This design was run with a modified .lib file in place of the original IHP SG13G2 PDK's. Gate delays, capacitances and power were changed (see the excerpt below), so these are not the results of the original IHP SG13G2. The PDK's .lef, .gds and wire RC files are unchanged.

### config.mk
export PLATFORM = ihp-sg13g2
export DESIGN_NAME = service_4_alarm
export DESIGN_NICKNAME = d
export VERILOG_FILES = /design/src/rtl/service_4_alarm.sv
export SDC_FILE = /design/constraint.sdc
export NUM_CORES = 1
export LEC_CHECK = 0
export CAP_MARGIN = 25
export CORE_MARGIN = 30
export CORE_UTILIZATION = 50
export DETAILED_ROUTE_END_ITERATION = 16
export DONT_BUFFER_PORTS = 1
export GPL_ROUTABILITY_DRIVEN = 1
export LIB_FILES = /design/modified/sg13g2_stdcell_typ_1p20V_25C.lib
export PLACE_DENSITY_LB_ADDON = 0.12
export SYNTH_ARGS = -nofsm -noshare
export SYNTH_HDL_FRONTEND = slang
export SYNTH_SLANG_ARGS = --single-unit
### constraint.sdc
create_clock -name clk -period 3.65 [get_ports clk]
set_input_delay 0.5475 -clock clk [delete_from_list [all_inputs] [get_ports clk]]
set_output_delay 0.5475 -clock clk [all_outputs]
set_load 0.05 [all_outputs]
### src/rtl/service_4_alarm.sv
// Alarm-clock service block: arm/ring/game/dismiss FSM, three-round memory game scorer, 4-bit LFSR with one-hot LED.
// Optional macro SERVICE4_INTERNAL_TARGET_EN replaces the random_led target input with an internally latched copy of hot.
module service_4_alarm (
  input  logic        clk,
  input  logic        resetn,
  input  logic        SPDT4,
  input  logic [15:0] current,
  input  logic [15:0] alarm,
  input  logic        push_m,
  input  logic [9:0]  SPDTs,
  input  logic [9:0]  random_led,
  output logic [2:0]  alarm_state,
  output logic        mini_game,
  output logic [15:0] count_state,
  output logic [3:0]  q,
  output logic [9:0]  hot
);

  localparam logic [2:0] S0 = 3'b000;
  localparam logic [2:0] S1 = 3'b001;
  localparam logic [2:0] S2 = 3'b010;
  localparam logic [2:0] S3 = 3'b100;

  localparam logic [15:0] C0 = 16'd0;
  localparam logic [15:0] C3 = 16'd3;

  logic [2:0]  state_reg, state_next;
  logic [15:0] count_reg, count_next;
  logic        mini_reg, mini_next;
  logic [19:0] prev_reg, prev_next;
  logic        was_s2_reg;
  logic [3:0]  q_reg;
  logic [3:0]  q_mod;
  logic [19:0] pair;
  logic [9:0]  target;
  logic        in_s2;
  logic        changed;
  logic        match;
  logic        round_en;

  assign pair  = {SPDTs, random_led};
  assign in_s2 = (state_reg == S2);

`ifdef SERVICE4_INTERNAL_TARGET_EN
  logic [9:0] target_reg;
  assign target  = target_reg;
  assign changed = (SPDTs != prev_reg[19:10]);

  // Target refreshes on game entry and after each scored round so the player chases a new LED.
  always_ff @(posedge clk) begin
    if (!resetn) begin
      target_reg <= 10'd0;
    end else if (in_s2 && (!was_s2_reg || round_en)) begin
      target_reg <= hot;
    end
  end
`else
  assign target  = random_led;
  assign changed = (pair != prev_reg);
`endif

  assign match = (SPDTs == target) && (target != 10'd0);

  // SPDT4 low dominates every other transition.
  always_comb begin
    state_next = state_reg;
    if (!SPDT4) begin
      state_next = S0;
    end else begin
      case (state_reg)
        S0:      if (current == alarm) state_next = S1;
        S1:      if (push_m)           state_next = S2;
        S2:      if (mini_reg)         state_next = S3;
        S3:      state_next = S3;
        default: state_next = S0;
      endcase
    end
  end

  // First S2 cycle only captures the pair; later cycles score whenever it changes.
  always_comb begin
    count_next = count_reg;
    mini_next  = mini_reg;
    prev_next  = prev_reg;
    round_en   = 1'b0;
    if (!in_s2) begin
      count_next = C0;
      mini_next  = 1'b0;
      prev_next  = pair;
    end else if (!was_s2_reg) begin
      prev_next = pair;
    end else if (changed) begin
      round_en  = 1'b1;
      prev_next = pair;
      if (match) begin
        count_next = (count_reg == C3) ? C3 : count_reg + 16'd1;
        if (count_next == C3) mini_next = 1'b1;
      end else begin
        count_next = C0;
      end
    end
  end

  always_ff @(posedge clk) begin
    if (!resetn) begin
      state_reg  <= S0;
      count_reg  <= C0;
      mini_reg   <= 1'b0;
      prev_reg   <= 20'd0;
      was_s2_reg <= 1'b0;
      q_reg      <= 4'b0001;
    end else begin
      state_reg  <= state_next;
      count_reg  <= count_next;
      mini_reg   <= mini_next;
      prev_reg   <= prev_next;
      was_s2_reg <= in_s2;
      q_reg      <= {q_reg[2:0], q_reg[3] ^ q_reg[2]};
    end
  end

  assign q_mod = (q_reg >= 4'd10) ? (q_reg - 4'd10) : q_reg;

  genvar gi;
  generate
    for (gi = 0; gi < 10; gi++) begin : g_hot
      assign hot[gi] = (q_mod == 4'(gi));
    end
  endgenerate

  assign alarm_state = state_reg;
  assign mini_game   = mini_reg;
  assign count_state = count_reg;
  assign q           = q_reg;

endmodule

### ihp-sg13g2_excerpts/config.mk
# From ihp-sg13g2/config.mk (excerpt)
# A value set with ?= is a default, which the design's own settings replace.
export DONT_USE_CELLS += \
sg13g2_lgcp_1 \
sg13g2_sighold \
sg13g2_slgcp_1 \
sg13g2_dfrbp_2
export CORE_MARGIN ?= 17.5
export PLACE_DENSITY ?= 0.65
export MIN_ROUTING_LAYER    ?= Metal2
export MAX_ROUTING_LAYER    ?= Metal5
### ihp-sg13g2_excerpts/tech.lef
# From ihp-sg13g2/lef/sg13g2_tech.lef (excerpt)
LAYER Metal2
  TYPE ROUTING ;
  DIRECTION VERTICAL ;
  PITCH 0.48 ;
  WIDTH 0.20 ;
END Metal2
LAYER Metal3
  TYPE ROUTING ;
  DIRECTION HORIZONTAL ;
  PITCH 0.42 ;
  WIDTH 0.20 ;
END Metal3
LAYER Metal4
  TYPE ROUTING ;
  DIRECTION VERTICAL ;
  PITCH 0.48 ;
  WIDTH 0.20 ;
END Metal4
LAYER Metal5
  TYPE ROUTING ;
  DIRECTION HORIZONTAL ;
  PITCH 0.42 ;
  WIDTH 0.20 ;
END Metal5
# From ihp-sg13g2/lef/sg13g2_stdcell.lef (excerpt)
SITE CoreSite
  CLASS CORE ;
  SIZE 0.48 BY 3.78 ;
END CoreSite
### ihp-sg13g2_excerpts/setRC.tcl
# From ihp-sg13g2/setRC.tcl (excerpt)
# kohm/um and pF/um, for estimates until the routed wires are extracted.
set_layer_rc -layer Metal2 -resistance 2.53519E-03 -capacitance 1.69121E-04
set_layer_rc -layer Metal3 -resistance 1.54329E-03 -capacitance 1.82832E-04
set_layer_rc -layer Metal4 -resistance 6.31424E-04 -capacitance 1.66454E-04
set_layer_rc -layer Metal5 -resistance 6.84051E-04 -capacitance 8.57431E-05
set_wire_rc -signal -resistance 2.07259E-03 -capacitance 1.73072E-04
set_wire_rc -clock -resistance 2.48603E-03 -capacitance 1.44812E-04
### ihp-sg13g2_excerpts/modified/cells.lib
/* modified .lib (not the original values) */
/* Excerpt of the modified library that the flow read. Cells: for some kinds of gate, the type with
   the most total area after synthesis of the first run. It also covers part of the worst setup path
   after synthesis of the first run. Delay tables are given for some arcs of that path, cut to the
   rows and columns near its slews and loads. Where several tables fit an arc's edges, the slowest
   sets its delay; tables that set no delay on this path are left out. The other tables are samples,
   cut to their first index points. Everything else is left out. */
/* /design/modified/sg13g2_stdcell_typ_1p20V_25C.lib (modified) */
library (sg13g2_stdcell_typ_1p20V_25C) {
  delay_model : table_lookup;
  capacitive_load_unit (1,pf);
  leakage_power_unit : "1pW";
  time_unit : "1ns";
  voltage_unit : "1V";
  nom_voltage : 1.2;
  power_lut_template (POWER_7x7ds1) {
    variable_1 : input_transition_time;
    variable_2 : total_output_net_capacitance;
  }
  lu_table_template (TIMING_DELAY_7x7ds1) {
    variable_1 : input_net_transition;
    variable_2 : total_output_net_capacitance;
  }
  power_lut_template (passive_POWER_7x1ds1) {
    variable_1 : input_transition_time;
  }
  cell (sg13g2_a21oi_1) {
    area : 9.072;
    cell_leakage_power : 116.767;
    pin (Y) {
      direction : "output";
      function : "!((A1*A2)+B1)";
      timing () {
        related_pin : "A1";
        timing_sense : negative_unate;
        timing_type : combinational;
        cell_fall (TIMING_DELAY_7x7ds1) {
          index_1 ("0.0966, 0.174, 0.3294");
          index_2 ("0.001, 0.0234");
          values ( \
            "0.105008, 0.269719", \
            "0.132905, 0.326251", \
            "0.171551, 0.415781" \
          );
        }
      }
    }
    pin (A1) {
      direction : "input";
      capacitance : 0.00328517;
    }
    pin (A2) {
      direction : "input";
      capacitance : 0.00332394;
    }
    pin (B1) {
      direction : "input";
      capacitance : 0.00313734;
    }
  }
  cell (sg13g2_a221oi_1) {
    area : 14.5152;
    pin (Y) {
      direction : "output";
      function : "!((A1*A2)+(B1*B2)+C1)";
      timing () {
        related_pin : "B1";
        timing_sense : negative_unate;
        timing_type : combinational;
        when : "(A1 * !A2 * B2 * !C1)";
        cell_rise (TIMING_DELAY_7x7ds1) {
          index_1 ("0.174, 0.3294");
          index_2 ("0.001, 0.0234");
          values ( \
            "0.216627, 0.538433", \
            "0.260005, 0.615488" \
          );
        }
      }
    }
    pin (A1) {
      direction : "input";
      capacitance : 0.00323354;
    }
    pin (A2) {
      direction : "input";
      capacitance : 0.00327269;
    }
    pin (B1) {
      direction : "input";
      capacitance : 0.00318774;
    }
    pin (B2) {
      direction : "input";
      capacitance : 0.00329244;
    }
    pin (C1) {
      direction : "input";
      capacitance : 0.00311293;
    }
  }
  cell (sg13g2_and2_1) {
    area : 9.072;
    cell_leakage_power : 88.0704;
    pin (X) {
      direction : "output";
      function : "(A*B)";
      timing () {
        related_pin : "A";
        timing_sense : positive_unate;
        timing_type : combinational;
        cell_rise (TIMING_DELAY_7x7ds1) {
          index_1 ("0.0186, 0.0966");
          index_2 ("0.001, 0.0234");
          values ( \
            "0.0868497, 0.176957", \
            "0.129018, 0.220401" \
          );
        }
      }
      internal_power () {
        related_pin : "B";
        rise_power (POWER_7x7ds1) {
          index_1 ("0.0186, 0.0966");
          index_2 ("0.001, 0.0234");
          values ( \
            "0.0055624, 0.00584888", \
            "0.00538691, 0.00564337" \
          );
        }
      }
    }
    pin (A) {
      direction : "input";
      capacitance : 0.00272054;
    }
    pin (B) {
      direction : "input";
      capacitance : 0.00271365;
    }
  }
  cell (sg13g2_buf_1) {
    area : 7.2576;
    cell_leakage_power : 75.0156;
    pin (X) {
      direction : "output";
      function : "A";
      timing () {
        related_pin : "A";
        timing_sense : positive_unate;
        timing_type : combinational;
        cell_rise (TIMING_DELAY_7x7ds1) {
          index_1 ("0.0186, 0.0966, 0.174");
          index_2 ("0.001, 0.0234, 0.039");
          values ( \
            "0.0670962, 0.155675, 0.214503", \
            "0.112015, 0.201458, 0.260381", \
            "0.140114, 0.230552, 0.289363" \
          );
        }
      }
    }
    pin (A) {
      direction : "input";
      capacitance : 0.00262553;
    }
  }
  cell (sg13g2_dfrbpq_1) {
    area : 48.9888;
    cell_leakage_power : 408.413;
    pin (Q) {
      direction : "output";
      function : "IQ";
      timing () {
        related_pin : "CLK";
        timing_sense : non_unate;
        timing_type : rising_edge;
        cell_rise (TIMING_DELAY_7x7ds1) {
          index_1 ("0.0186, 0.0966, 0.174");
          index_2 ("0.0648, 0.108");
          values ( \
            "0.346844, 0.469973", \
            "0.385885, 0.509095", \
            "0.412177, 0.535349" \
          );
        }
      }
    }
    pin (CLK) {
      direction : "input";
      capacitance : 0.00329592;
      internal_power () {
        rise_power (passive_POWER_7x1ds1) {
          index_1 ("0.0186, 0.0966, 0.174");
          values ( \
            "0.00629668, 0.00607648, 0.00609153" \
          );
        }
      }
    }
    pin (D) {
      direction : "input";
      capacitance : 0.00168935;
    }
    pin (RESET_B) {
      direction : "input";
      capacitance : 0.00605313;
    }
    ff (IQ,IQN) {
      clear : "RESET_B'";
      clocked_on : "CLK";
      next_state : "D";
    }
  }
  cell (sg13g2_inv_1) {
    area : 5.4432;
    cell_leakage_power : 40.9521;
    pin (Y) {
      direction : "output";
      function : "!(A)";
      timing () {
        related_pin : "A";
        timing_sense : negative_unate;
        timing_type : combinational;
        cell_rise (TIMING_DELAY_7x7ds1) {
          index_1 ("0.0186, 0.0966, 0.174");
          index_2 ("0.001, 0.0234");
          values ( \
            "0.024472, 0.101027", \
            "0.0474017, 0.151581", \
            "0.0588566, 0.191626" \
          );
        }
      }
    }
    pin (A) {
      direction : "input";
      capacitance : 0.00335492;
    }
  }
  cell (sg13g2_mux2_1) {
    area : 18.144;
    cell_leakage_power : 179.827;
    pin (X) {
      direction : "output";
      function : "(!S*A0)+(S*A1)";
      timing () {
        related_pin : "A0";
        timing_sense : positive_unate;
        timing_type : combinational;
        cell_rise (TIMING_DELAY_7x7ds1) {
          index_1 ("0.0186, 0.0966, 0.174");
          index_2 ("0.001, 0.0234");
          values ( \
            "0.080873, 0.153164", \
            "0.117227, 0.189858", \
            "0.141965, 0.215511" \
          );
        }
      }
    }
    pin (A0) {
      direction : "input";
      capacitance : 0.00372594;
    }
    pin (A1) {
      direction : "input";
      capacitance : 0.00386538;
    }
    pin (S) {
      direction : "input";
      capacitance : 0.00676742;
    }
  }
  cell (sg13g2_nand2_1) {
    area : 7.2576;
    cell_leakage_power : 115.369;
    pin (Y) {
      direction : "output";
      function : "!(A*B)";
    }
    pin (A) {
      direction : "input";
      capacitance : 0.0041846;
    }
    pin (B) {
      direction : "input";
      capacitance : 0.00431827;
    }
  }
  cell (sg13g2_nand3_1) {
    area : 9.072;
    pin (Y) {
      direction : "output";
      function : "!(A*B*C)";
      timing () {
        related_pin : "A";
        timing_sense : negative_unate;
        timing_type : combinational;
        cell_fall (TIMING_DELAY_7x7ds1) {
          index_1 ("0.0966, 0.174, 0.3294");
          index_2 ("0.001, 0.0234");
          values ( \
            "0.108296, 0.338646", \
            "0.133588, 0.393633", \
            "0.168708, 0.485483" \
          );
        }
      }
    }
    pin (A) {
      direction : "input";
      capacitance : 0.00417567;
    }
    pin (B) {
      direction : "input";
      capacitance : 0.00436376;
    }
    pin (C) {
      direction : "input";
      capacitance : 0.0043198;
    }
  }
  cell (sg13g2_nand4_1) {
    area : 10.8864;
    pin (Y) {
      direction : "output";
      function : "!(A*B*C*D)";
      timing () {
        related_pin : "A";
        timing_sense : negative_unate;
        timing_type : combinational;
        cell_fall (TIMING_DELAY_7x7ds1) {
          index_1 ("0.3294, 0.6408");
          index_2 ("0.001, 0.0234");
          values ( \
            "0.199781, 0.566005", \
            "0.260033, 0.715051" \
          );
        }
      }
    }
    pin (A) {
      direction : "input";
      capacitance : 0.00416299;
    }
    pin (B) {
      direction : "input";
      capacitance : 0.00436499;
    }
    pin (C) {
      direction : "input";
      capacitance : 0.00439215;
    }
    pin (D) {
      direction : "input";
      capacitance : 0.00434904;
    }
  }
  cell (sg13g2_nor3_1) {
    area : 9.072;
    cell_leakage_power : 85.5757;
    pin (Y) {
      direction : "output";
      function : "!(A+B+C)";
    }
    pin (A) {
      direction : "input";
      capacitance : 0.00334219;
    }
    pin (B) {
      direction : "input";
      capacitance : 0.00335471;
    }
    pin (C) {
      direction : "input";
      capacitance : 0.00321762;
    }
  }
  cell (sg13g2_nor3_2) {
    area : 16.3296;
    pin (Y) {
      direction : "output";
      function : "!(A+B+C)";
      timing () {
        related_pin : "A";
        timing_sense : negative_unate;
        timing_type : combinational;
        cell_rise (TIMING_DELAY_7x7ds1) {
          index_1 ("0.174, 0.3294, 0.6408, 1.263");
          index_2 ("0.001, 0.0468");
          values ( \
            "0.149294, 0.440107", \
            "0.174805, 0.493412", \
            "0.20281, 0.582314", \
            "0.229244, 0.716958" \
          );
        }
      }
    }
    pin (A) {
      direction : "input";
      capacitance : 0.00639326;
    }
    pin (B) {
      direction : "input";
      capacitance : 0.0063845;
    }
    pin (C) {
      direction : "input";
      capacitance : 0.00618475;
    }
  }
  cell (sg13g2_o21ai_1) {
    area : 9.072;
    cell_leakage_power : 122.841;
    pin (Y) {
      direction : "output";
      function : "!((A1+A2)*B1)";
      timing () {
        related_pin : "A1";
        timing_sense : negative_unate;
        timing_type : combinational;
        cell_rise (TIMING_DELAY_7x7ds1) {
          index_1 ("0.0186, 0.0966, 0.174");
          index_2 ("0.001, 0.0234, 0.039");
          values ( \
            "0.062831, 0.210209, 0.311125", \
            "0.0896274, 0.24067, 0.341852", \
            "0.107051, 0.266739, 0.368291" \
          );
        }
      }
    }
    pin (A1) {
      direction : "input";
      capacitance : 0.00445045;
    }
    pin (A2) {
      direction : "input";
      capacitance : 0.00440959;
    }
    pin (B1) {
      direction : "input";
      capacitance : 0.00423671;
    }
  }
  cell (sg13g2_or4_1) {
    area : 14.5152;
    cell_leakage_power : 103.01;
    pin (X) {
      direction : "output";
      function : "(A+B+C+D)";
      timing () {
        related_pin : "A";
        timing_sense : positive_unate;
        timing_type : combinational;
        cell_rise (TIMING_DELAY_7x7ds1) {
          index_1 ("0.0186, 0.0966");
          index_2 ("0.001, 0.0234, 0.039");
          values ( \
            "0.0641725, 0.130331, 0.172307", \
            "0.105098, 0.171112, 0.213102" \
          );
        }
      }
    }
    pin (A) {
      direction : "input";
      capacitance : 0.00336421;
    }
    pin (B) {
      direction : "input";
      capacitance : 0.0032463;
    }
    pin (C) {
      direction : "input";
      capacitance : 0.00320371;
    }
    pin (D) {
      direction : "input";
      capacitance : 0.00309698;
    }
  }
  cell (sg13g2_tiehi) {
    area : 7.2576;
    cell_leakage_power : 44.7109;
    pin (L_HI) {
      direction : "output";
      function : "1";
    }
  }
  cell (sg13g2_xnor2_1) {
    area : 14.5152;
    cell_leakage_power : 251.249;
    pin (Y) {
      direction : "output";
      function : "!(A^B)";
      timing () {
        related_pin : "A";
        timing_sense : non_unate;
        timing_type : combinational;
        cell_rise (TIMING_DELAY_7x7ds1) {
          index_1 ("0.0186, 0.0966");
          index_2 ("0.001, 0.0234");
          values ( \
            "0.0718029, 0.246068", \
            "0.108158, 0.28853" \
          );
        }
      }
      internal_power () {
        related_pin : "B";
        rise_power (POWER_7x7ds1) {
          index_1 ("0.0186, 0.0966");
          index_2 ("0.001, 0.0234, 0.039");
          values ( \
            "0.00604554, 0.00602042, 0.00588326", \
            "0.00578928, 0.00590909, 0.00587998" \
          );
        }
      }
    }
    pin (A) {
      direction : "input";
      capacitance : 0.00730833;
    }
    pin (B) {
      direction : "input";
      capacitance : 0.0066148;
    }
  }
}
Results with the modified .lib:
# Cells and area after synthesis of the first run, for the excerpt's cell types
# synth_cells_by_type
cell_type,n,area_um2
dfrbpq_1,45,2204.5
xnor2_1,31,450.0
and2_1,28,254.0
nand2_1,27,196.0
a21oi_1,17,154.2
nand4_1,14,152.4
nor3_1,15,136.1
nand3_1,14,127.0
a221oi_1,7,101.6
o21ai_1,7,63.5
buf_1,7,50.8
mux2_1,2,36.3
inv_1,6,32.7
nor3_2,2,32.7
or4_1,2,29.0
tiehi,1,7.3
types not in the excerpt (16),79,872.7
total,304,4900.7

# Cell delays on the worst setup path before layout of the first run
# Ideal clock, no wire load.
# synth_launch
path_type,register -> register
launch_clk_at_ns,0.0000
# synth_arcs
cell_type,arc,edges,input_slew_ns,fanout,load_pF,cell_delay_ns
dfrbpq_1,CLK->Q,rise->rise,0.0000,8,0.0781,0.3754
nand4_1,A->Y,rise->fall,0.3321,4,0.0169,0.4613
nor3_2,A->Y,fall->rise,0.4021,7,0.0292,0.3866
nand3_1,A->Y,rise->fall,0.3284,3,0.0130,0.3387
a221oi_1,B1->Y,fall->rise,0.2772,1,0.0033,0.2807
nand2b_1,A_N->Y,rise->rise,0.1927,1,0.0032,0.1822
a21oi_1,A1->Y,rise->fall,0.0990,1,0.0017,0.1111
# synth_path_end
arrival_time_ns,2.1360
required_ns,3.5045
slack_ns,1.3685

Results with the modified .lib:
==> qor.txt, run 1 <==
Run status -> finished, final reports clean
Finished Cell Area -> 5370 um2
Initial core utilization -> 50.7%
WP data arrival -> 2890 ps
Tapcell Cnt -> 0
CP top delay family -> simple AND/OR/NAND/NOR gates
Routed WL per cell -> 29.9 um
VDD IR max -> 1080 uV
Max-fanout violation count -> 0
Die Ht -> 159 um
Post-route ant nets -> 0
Clock Latency Late Sink -> 350 ps
Pre-antenna DRT Iters -> 4
Uppermost routed layer -> Metal4
Worst slew margin relative to its limit -> 62.4%
Switching power -> 0.170 mW
Setup crit start -> count_state[0]
Period utilization -> 73.3%
Congestion Overflow GR -> 0
Sw frac -> 26.7%
Top-count cell post-synth -> dfrbpq_1
I/O Buffers -> 0
Max-Cap Viols -> 0
Synth top cells by count -> dfrbpq_1, xnor2_1, and2_1
Max incr delay on CP -> 570 ps
Via density -> 6.01
Post-synthesis cell type count -> 32
Setup TNS -> 0 ps
Endpoint class of the critical path -> flip-flop
Final RePlAce weighted congestion -> 0.602
Post-route DRC -> 0
Max reg flops -> 20
Post-Synthesis Cell Area -> 4900 um2
H-tree levels -> 3
Reg power frac -> 61.3%
CP Cell Sequence -> nand4_1 > nor3_2 > nand3_1 > a221oi_1 > nand2b_1 > a21oi_1
CTS Buf Count -> 9
Maximum fanout along the worst path -> 8
Nets -> 416
Final core occ -> 55.5%
Mapped Avg Cell Area -> 16.1 um2
Slew Limit Fails -> 0
Hold Startpoint -> resetn
Dpl cell area -> 5220 um2
Fillers -> 542
Worst Path Buf+Inv -> 0
Wl on Metal2 -> 5410 um
Post-CTS Setup Bufs -> 0
Multi-input gate area -> 2580 um2
Detail Placement HPWL -> 8770 um
# diodes -> 0
Internal power -> 0.467 mW
Clock Path Buffers -> 2
# IOs -> 90
Comb pwr share -> 9.4%
Routed length on Metal3 -> 5130 um
Setup Viol. Count Final -> 0
Register area -> 2200 um2
Core outline area -> 9670 um2
PwrDens -> 119 nW/um2
Largest net degree at the start of global routing -> 27
Crit Path Category -> reg -> reg
Layout cell share with drive strength beyond 1 -> 4.16%
Synth Flop Type -> dfrbpq_1
Leading post-synthesis cells by cell area -> dfrbpq_1, xnor2_1, and2_1
Clk_skew -> 6.49 ps
DR WL Metal4 -> 242 um
LEAKAGE -> 231 nW
Worst EP required -> 3870 ps
Drt total wl -> 10800 um
RSZ-0062 raised after global routing -> no
Final hold violations -> 0
Post-Syn Instances -> 304
Crit Reg-Reg Startpoint -> count_state[0]
Initial antenna violation count -> 0
Clock transition at the registers of the reported paths -> 70 ps
Critical Path Start Type -> flip-flop
Rows -> 26
Total number of vias -> 2171
Worst-margin pin slew -> 942 ps
First-pass GRT wire length -> 16500 um
Clock sink count -> 45
Number of gates resized after cts -> 0
Post-route minimum period -> 2680 ps
Seq/Total Area, Yosys -> 45.0%
Initial DRC count -> 95
Die W -> 159 um
CTS tree -> built
Maximum clock rate -> 374 MHz
Yosys top cell area share -> 45.0%
GR Util All Layers -> 5.87%
Yosys warnings -> 1
Slowest-stage cell, CP -> nand4_1
Vias in the first global route -> 2272
Yosys top cell by area -> dfrbpq_1
Hold WC Path Type -> in -> reg
Hold-fix buffers, CTS -> 0
CTS root buffer -> buf_4
DIE AREA -> 25300 um2
Flops & latches, synth -> 45
Area delta synth->final -> 9.55%
Clock network power share -> 29.3%
==> stage by stage <==
stage	total power, mW	instances	worst slack (ps)	hold WS [ps]
final	0.637	361	975	289
after global routing	0.670	361	760	252
after CTS	0.643	361	945	282
after detailed placement	0.457	349	988	288
after global placement	0.455	349	982	288
after floorplan	0.450	348	1370	484
==> power by group through the flow <==
stage	combinational (mW)	clock [mW]	sequential (mW)
3_3_place_gp	0.0576	0	0.398
6_report	0.0598	0.187	0.391
2_1_floorplan	0.0502	0	0.400
4_1_cts	0.0596	0.193	0.391
3_5_place_dp	0.0591	0	0.398
5_1_grt	0.0668	0.213	0.391
==> cells by family (layout without fill, tap and decap cells) <==
group           Yosys count  in the layout  share of synthesized area (%)
compound gates           42             42                           9.37
xor+xnor                 47             47                           13.9
buf+inv                  16             29                           2.26
flops                    45             45                           45.0
mux                       3              3                           1.15
other cells               1             45                          0.148
simple gates            150            150                           28.2
==> cell usage in the layout, fill, tap and decap left out <==
cell and count:
nand2b_1 10, nand3b_1 1, a21oi_1 17, and3_1 1
nor3_1 15, nand3_1 14, a221oi_1 7, dfrbpq_1 45
or2_2 1, mux2_2 1, and2_1 28, nand4_1 14
inv_1 9, nor2_1 16, and4_1 1, o21ai_1 7
nor4_2 1, nor3_2 2, or4_1 2, nor4_1 11
nor2b_1 5, a22oi_1 1, xnor2_1 31, tiehi 45
or2_1 1, buf_1 11, xor2_1 16, buf_4 9
a21o_1 9, mux2_1 2, nand2_1 27, a21oi_2 1
==> area by class of cell <==
class                      instances  share of cell area [%]
inverter                           6                   0.608
sequential                        45                    41.1
clock buffer                       9                    2.43
clock inverter                     3                   0.304
tie                               45                    6.08
multi-input combinational        242                    48.0
timing repair buffer              11                    1.49
==> path summary, 6_finish.rpt <==
path | cells after the start | slack, ps | to
worst min-delay path | 1 | 290 | q[0]
worst min register to register | 1 | 310 | q[3]
worst max-delay path | 6 | 970 | count_state[14]
worst max register to register | 6 | 970 | count_state[14]
==> layer usage <==
layer	vias to the layer above	GRT usage, %
Metal5	-	0
Metal4	0	0
Metal3	41	9.86
Metal2	965	14.1
Metal1	1165	-
Power figures use the tool's default switching activity.
==> run 2: changes to the inputs <==
==> constraint.sdc (replaced) <==
create_clock -name clk -period 2.6 [get_ports clk]
set_input_delay 0.39 -clock clk [delete_from_list [all_inputs] [get_ports clk]]
set_output_delay 0.39 -clock clk [all_outputs]
set_load 0.05 [all_outputs]
Results with the modified .lib:
==> run 2 against run 1 <==
Compared with the run above: critical path depth is 3 lower; flip-flop and latch count stayed put; clock skew hardly changed; clock power is 39% higher; power is 40% higher; global-route usage hardly changed; utilization is 1.6 points higher; register-to-register slack worse by 660 ps; critical endpoint is now hot[5]; largest power group unchanged; highest routed layer unchanged.
==> qor.txt, run 2 (synthesis gave the netlist of run 1 again) <==
Congestion Overflow GR -> 0
CTS root buffer -> buf_4
Pre-antenna DRT Iters -> 4
Run status -> finished, final reports clean
Max reg flops -> 20
# IOs -> 90
Largest net degree at the start of global routing -> 27
Crit Reg-Reg Startpoint -> count_state[3]
Area delta synth->final -> 12.7%
CTS Buf Count -> 9
Clock Latency Late Sink -> 340 ps
Drt total wl -> 10700 um
GR Util All Layers -> 5.84%
Max-Cap Viols -> 0
Maximum clock rate -> 434 MHz
Clock transition at the registers of the reported paths -> 60 ps
First-pass GRT wire length -> 16400 um
Worst Setup EP -> hot[5]
Worst slew margin relative to its limit -> 74.5%
Setup crit start -> q[3]
Fillers -> 552
Detail Placement HPWL -> 8780 um
Slew Limit Fails -> 0
H-tree levels -> 3
Post-route DRC -> 0
Endpoint class of the critical path -> primary output
CP top delay family -> simple AND/OR/NAND/NOR gates
Layout cell share with drive strength beyond 1 -> 4.21%
Rows -> 26
Clk_skew -> 6.75 ps
Worst EP required -> 2210 ps
Hold WC Path Type -> in -> reg
Via density -> 5.82
Core outline area -> 9670 um2
Clock Path Buffers -> 2
Hold-fix buffers, CTS -> 0
Critical R2R Capture -> count_state[14]
Die Ht -> 159 um
Initial core utilization -> 50.7%
Fin cells -> 380
RSZ-0062 raised after global routing -> no
Final RePlAce weighted congestion -> 0.599
Slowest-stage cell, CP -> nor2_1
Crit Path Category -> reg -> out
Worst R2R Path Depth -> 6
CP Cell Sequence -> nand2b_1 > nand2_1 > nor2_1
R2R setup slack -> 310 ps
Register area -> 2200 um2
Routed length on Metal3 -> 4950 um
Setup TNS -> 0 ps
# diodes -> 0
Vias in the first global route -> 2322
Number of gates resized after cts -> 0
Wl on Metal2 -> 5500 um
PwrDens -> 162 nW/um2
Post-route ant nets -> 0
DR WL Metal4 -> 243 um
WP data arrival -> 1920 ps
Worst hold stages -> 1
Die W -> 159 um
LEAKAGE -> 222 nW
Max incr delay on CP -> 580 ps
Total number of vias -> 2211
Post-route minimum period -> 2310 ps
Worst-margin pin slew -> 640 ps
Initial antenna violation count -> 0
Hold_ws -> 134 ps
Routed WL per cell -> 28.1 um
Final hold violations -> 0
Setup Viol. Count Final -> 0
Clock sink count -> 45
CTS tree -> built
I/O Buffers -> 0
Dpl cell area -> 5380 um2
Crit. path cell count -> 3
Worst Path Buf+Inv -> 0
Period utilization -> 88.7%
Max-fanout violation count -> 0
Initial DRC count -> 143
DIE AREA -> 25300 um2
Finished Cell Area -> 5520 um2
Nets -> 435
Commonest non-fill, non-tap cells in the layout -> dfrbpq_1, tiehi, xnor2_1, buf_1, and2_1
Multi-input gate area -> 2580 um2
Placed cells -> 368
Post-CTS Setup Bufs -> 0
VDD IR max -> 2700 uV
Maximum fanout along the worst path -> 4
Critical Path Start Type -> flip-flop
Tapcell Cnt -> 0
## run 2: cell count changes in the layout (fill, tap and decap cells not counted), sizes merged
| cell | delta |
|---|---|
| buf | +19 |
## run 2: stage by stage
stage / setup slack, ps / total power [mW] / util [%]
2_1_floorplan: 319 / 0.632 / -
3_3_place_gp: 293 / 0.640 / 55.6
3_5_place_dp: 328 / 0.642 / 55.6
4_1_cts: 248 / 0.905 / 57.1
5_1_grt: 89.8 / 0.942 / 57.1
6_report: 294 / 0.893 / 57.1
## run 2: worst reg2reg max path, stage by stage (launching register included)
cell and delay (ps):
dfrbpq_1 210, nand4_1 430, nor3_2 480, nand3_1 420, a221oi_1 310, nand2b_1 190
a21oi_1 120
## run 2: layout make-up
type | count | share of cell area, %
multi-input cells | 242 | 46.7
flip-flops and latches | 45 | 39.9
tie cells | 45 | 5.91
repair buffers | 30 | 4.24
clock buffers | 9 | 2.37
inverters | 6 | 0.591
clock inverters | 3 | 0.296
## run 2: how the worst min path moves through the flow
stage | start | endpoint | slack (ps)
floorplan | q[1] | q[2] | 480
global placement | resetn | q[0] | 500
detailed placement | resetn | q[0] | 500
CTS | SPDTs[4] | prev_reg[14] | 120
global route | random_led[5] | prev_reg[5] | 100
finish | resetn | q[0] | 130
## run 2: where the power goes
| group | internal (mW) | total, mW | switching, mW |
|---|---|---|---|
| Combinational | 0.0285 | 0.0824 | 0.0539 |
| Clock | 0.0882 | 0.260 | 0.172 |
| Sequential | 0.539 | 0.550 | 0.0111 |
| Total | 0.656 | 0.893 | 0.237 |
## run 2: routing by layer
layer   vias up  GRT usage (%)  part of all wire (%)
Metal4        0              0                   2.3
Metal5        -              0                     0
Metal2      972           14.4                    51
Metal3       34           9.44                    46
Metal1     1205              -                     -
==> run 3: changes to the inputs <==
--- a/config.mk
+++ b/config.mk
@@ -13,6 +13,7 @@
 export GPL_ROUTABILITY_DRIVEN = 1
 export LIB_FILES = /design/modified/sg13g2_stdcell_typ_1p20V_25C.lib
 export PLACE_DENSITY_LB_ADDON = 0.12
+export REMOVE_ABC_BUFFERS = 1
 export SYNTH_ARGS = -nofsm -noshare
 export SYNTH_HDL_FRONTEND = slang
 export SYNTH_SLANG_ARGS = --single-unit
Results with the modified .lib:
==> run 3 against run 2 <==
Compared with the run above: worst hold slack improved by 7.5 ps; setup slack improved by 12 ps; combinational power decreased by 2.9%; die area did not move; cell count is 0.53% higher; largest cell class unchanged.
==> qor.txt, run 3 (synthesis gave the netlist of run 1 again) <==
Run status -> finished, final reports clean
Drt total wl -> 10600 um
Register area -> 2200 um2
Worst-margin pin slew -> 656 ps
Maximum clock rate -> 436 MHz
Congestion Overflow GR -> 0
Post-route minimum period -> 2290 ps
Critical Path Start Type -> flip-flop
Post-CTS Setup Bufs -> 0
# diodes -> 0
I/O Buffers -> 0
Commonest non-fill, non-tap cells in the layout -> dfrbpq_1, tiehi, buf_1, xnor2_1, and2_1
Rows -> 26
Setup TNS -> 0 ps
Post-route DRC -> 0
Post-route ant nets -> 0
Worst slew margin relative to its limit -> 73.8%
Clk_skew -> 6.77 ps
Detail Placement HPWL -> 8810 um
RSZ-0062 raised after global routing -> no
# IOs -> 90
Hold-fix buffers, CTS -> 0
Core outline area -> 9670 um2
Multi-input gate area -> 2580 um2
Tot Pwr -> 0.889 mW
Setup ws final -> 306 ps
H-tree levels -> 3
First-pass GRT wire length -> 16500 um
Vias in the first global route -> 2374
Endpoint class of the critical path -> primary output
Fillers -> 567
Clock sink count -> 45
Routed WL per cell -> 27.8 um
Clock Path Buffers -> 2
Max reg flops -> 20
Max-Cap Viols -> 0
Final hold violations -> 0
Setup Viol. Count Final -> 0
CTS tree -> built
Initial core utilization -> 50.7%
Via density -> 5.91
Largest net degree at the start of global routing -> 27
Die Ht -> 159 um
Dpl cell area -> 5370 um2
WP data arrival -> 1900 ps
Initial DRC count -> 88
Hold WC Path Type -> in -> reg
Initial antenna violation count -> 0
Slew Limit Fails -> 0
Placed cells -> 370
Nets -> 437
Max-fanout violation count -> 0
CTS Buf Count -> 9
Worst EP required -> 2210 ps
CTS root buffer -> buf_4
VDD IR max -> 2410 uV
LEAKAGE -> 219 nW
Pre-antenna DRT Iters -> 4
Total number of vias -> 2256
Maximum fanout along the worst path -> 4
PwrDens -> 161 nW/um2
Number of gates resized after cts -> 0
Finished Cell Area -> 5520 um2
Final RePlAce weighted congestion -> 0.596
GR Util All Layers -> 5.79%
DIE AREA -> 25300 um2
Die W -> 159 um
Crit Path Category -> reg -> out
Clock transition at the registers of the reported paths -> 60 ps
Post-Place Setup Slack -> 293 ps
Clock Latency Late Sink -> 340 ps
Layout cell share with drive strength beyond 1 -> 3.93%
Fin cells -> 382
Tapcell Cnt -> 0
Area delta synth->final -> 12.7%
Period utilization -> 88.2%
-- run 3: changes by cell type in the layout (fill, tap and decap cells not counted) --
cell   previous run  this run
buf_8             1         0
buf_1            29        32
-- run 3: path summary, 6_finish.rpt --
kind                   from               to  slack [ps]  depth (start not counted)
min reg2reg            q[1]             q[2]         530                          1
max reg2reg  count_state[6]  count_state[14]         310                          6
min                  resetn             q[0]         140                          1
max                    q[3]           hot[5]         310                          3
-- run 3: layout make-up --
class                      count  area share, %
clock inverter                 3          0.296
multi-input combinational    242           46.7
tie                           45           5.92
timing repair buffer          32           4.21
sequential                    45           39.9
clock buffer                   9           2.37
inverter                       6          0.592
-- run 3: critical path: stages (launching register included) --
cell and delay [ps]:
dfrbpq_1 390, nand2b_1 290, nand2_1 280, nor2_1 610
-- run 3: through the flow --
stage / utilization [%] / hold slack, ps
final: 57.1 / 141
after global routing: 57.1 / 113
after CTS: 57.1 / 130
after detailed placement: 55.6 / 499
after global placement: 55.6 / 499
after floorplan: - / 476
-- run 3: routing by layer --
metal	part of all wire [%]	wire length, um	global-route usage, %
Metal2	48	5130	13.5
Metal3	50	5350	10.0
Metal4	1.5	155	0
Metal5	0	0	0
-- run 3: where the power goes --
part	total [mW]	internal (mW)	switching (mW)
sequential	0.553	0.539	0.0135
combinational	0.0800	0.0285	0.0515
clock	0.257	0.0881	0.168
total	0.889	0.656	0.233
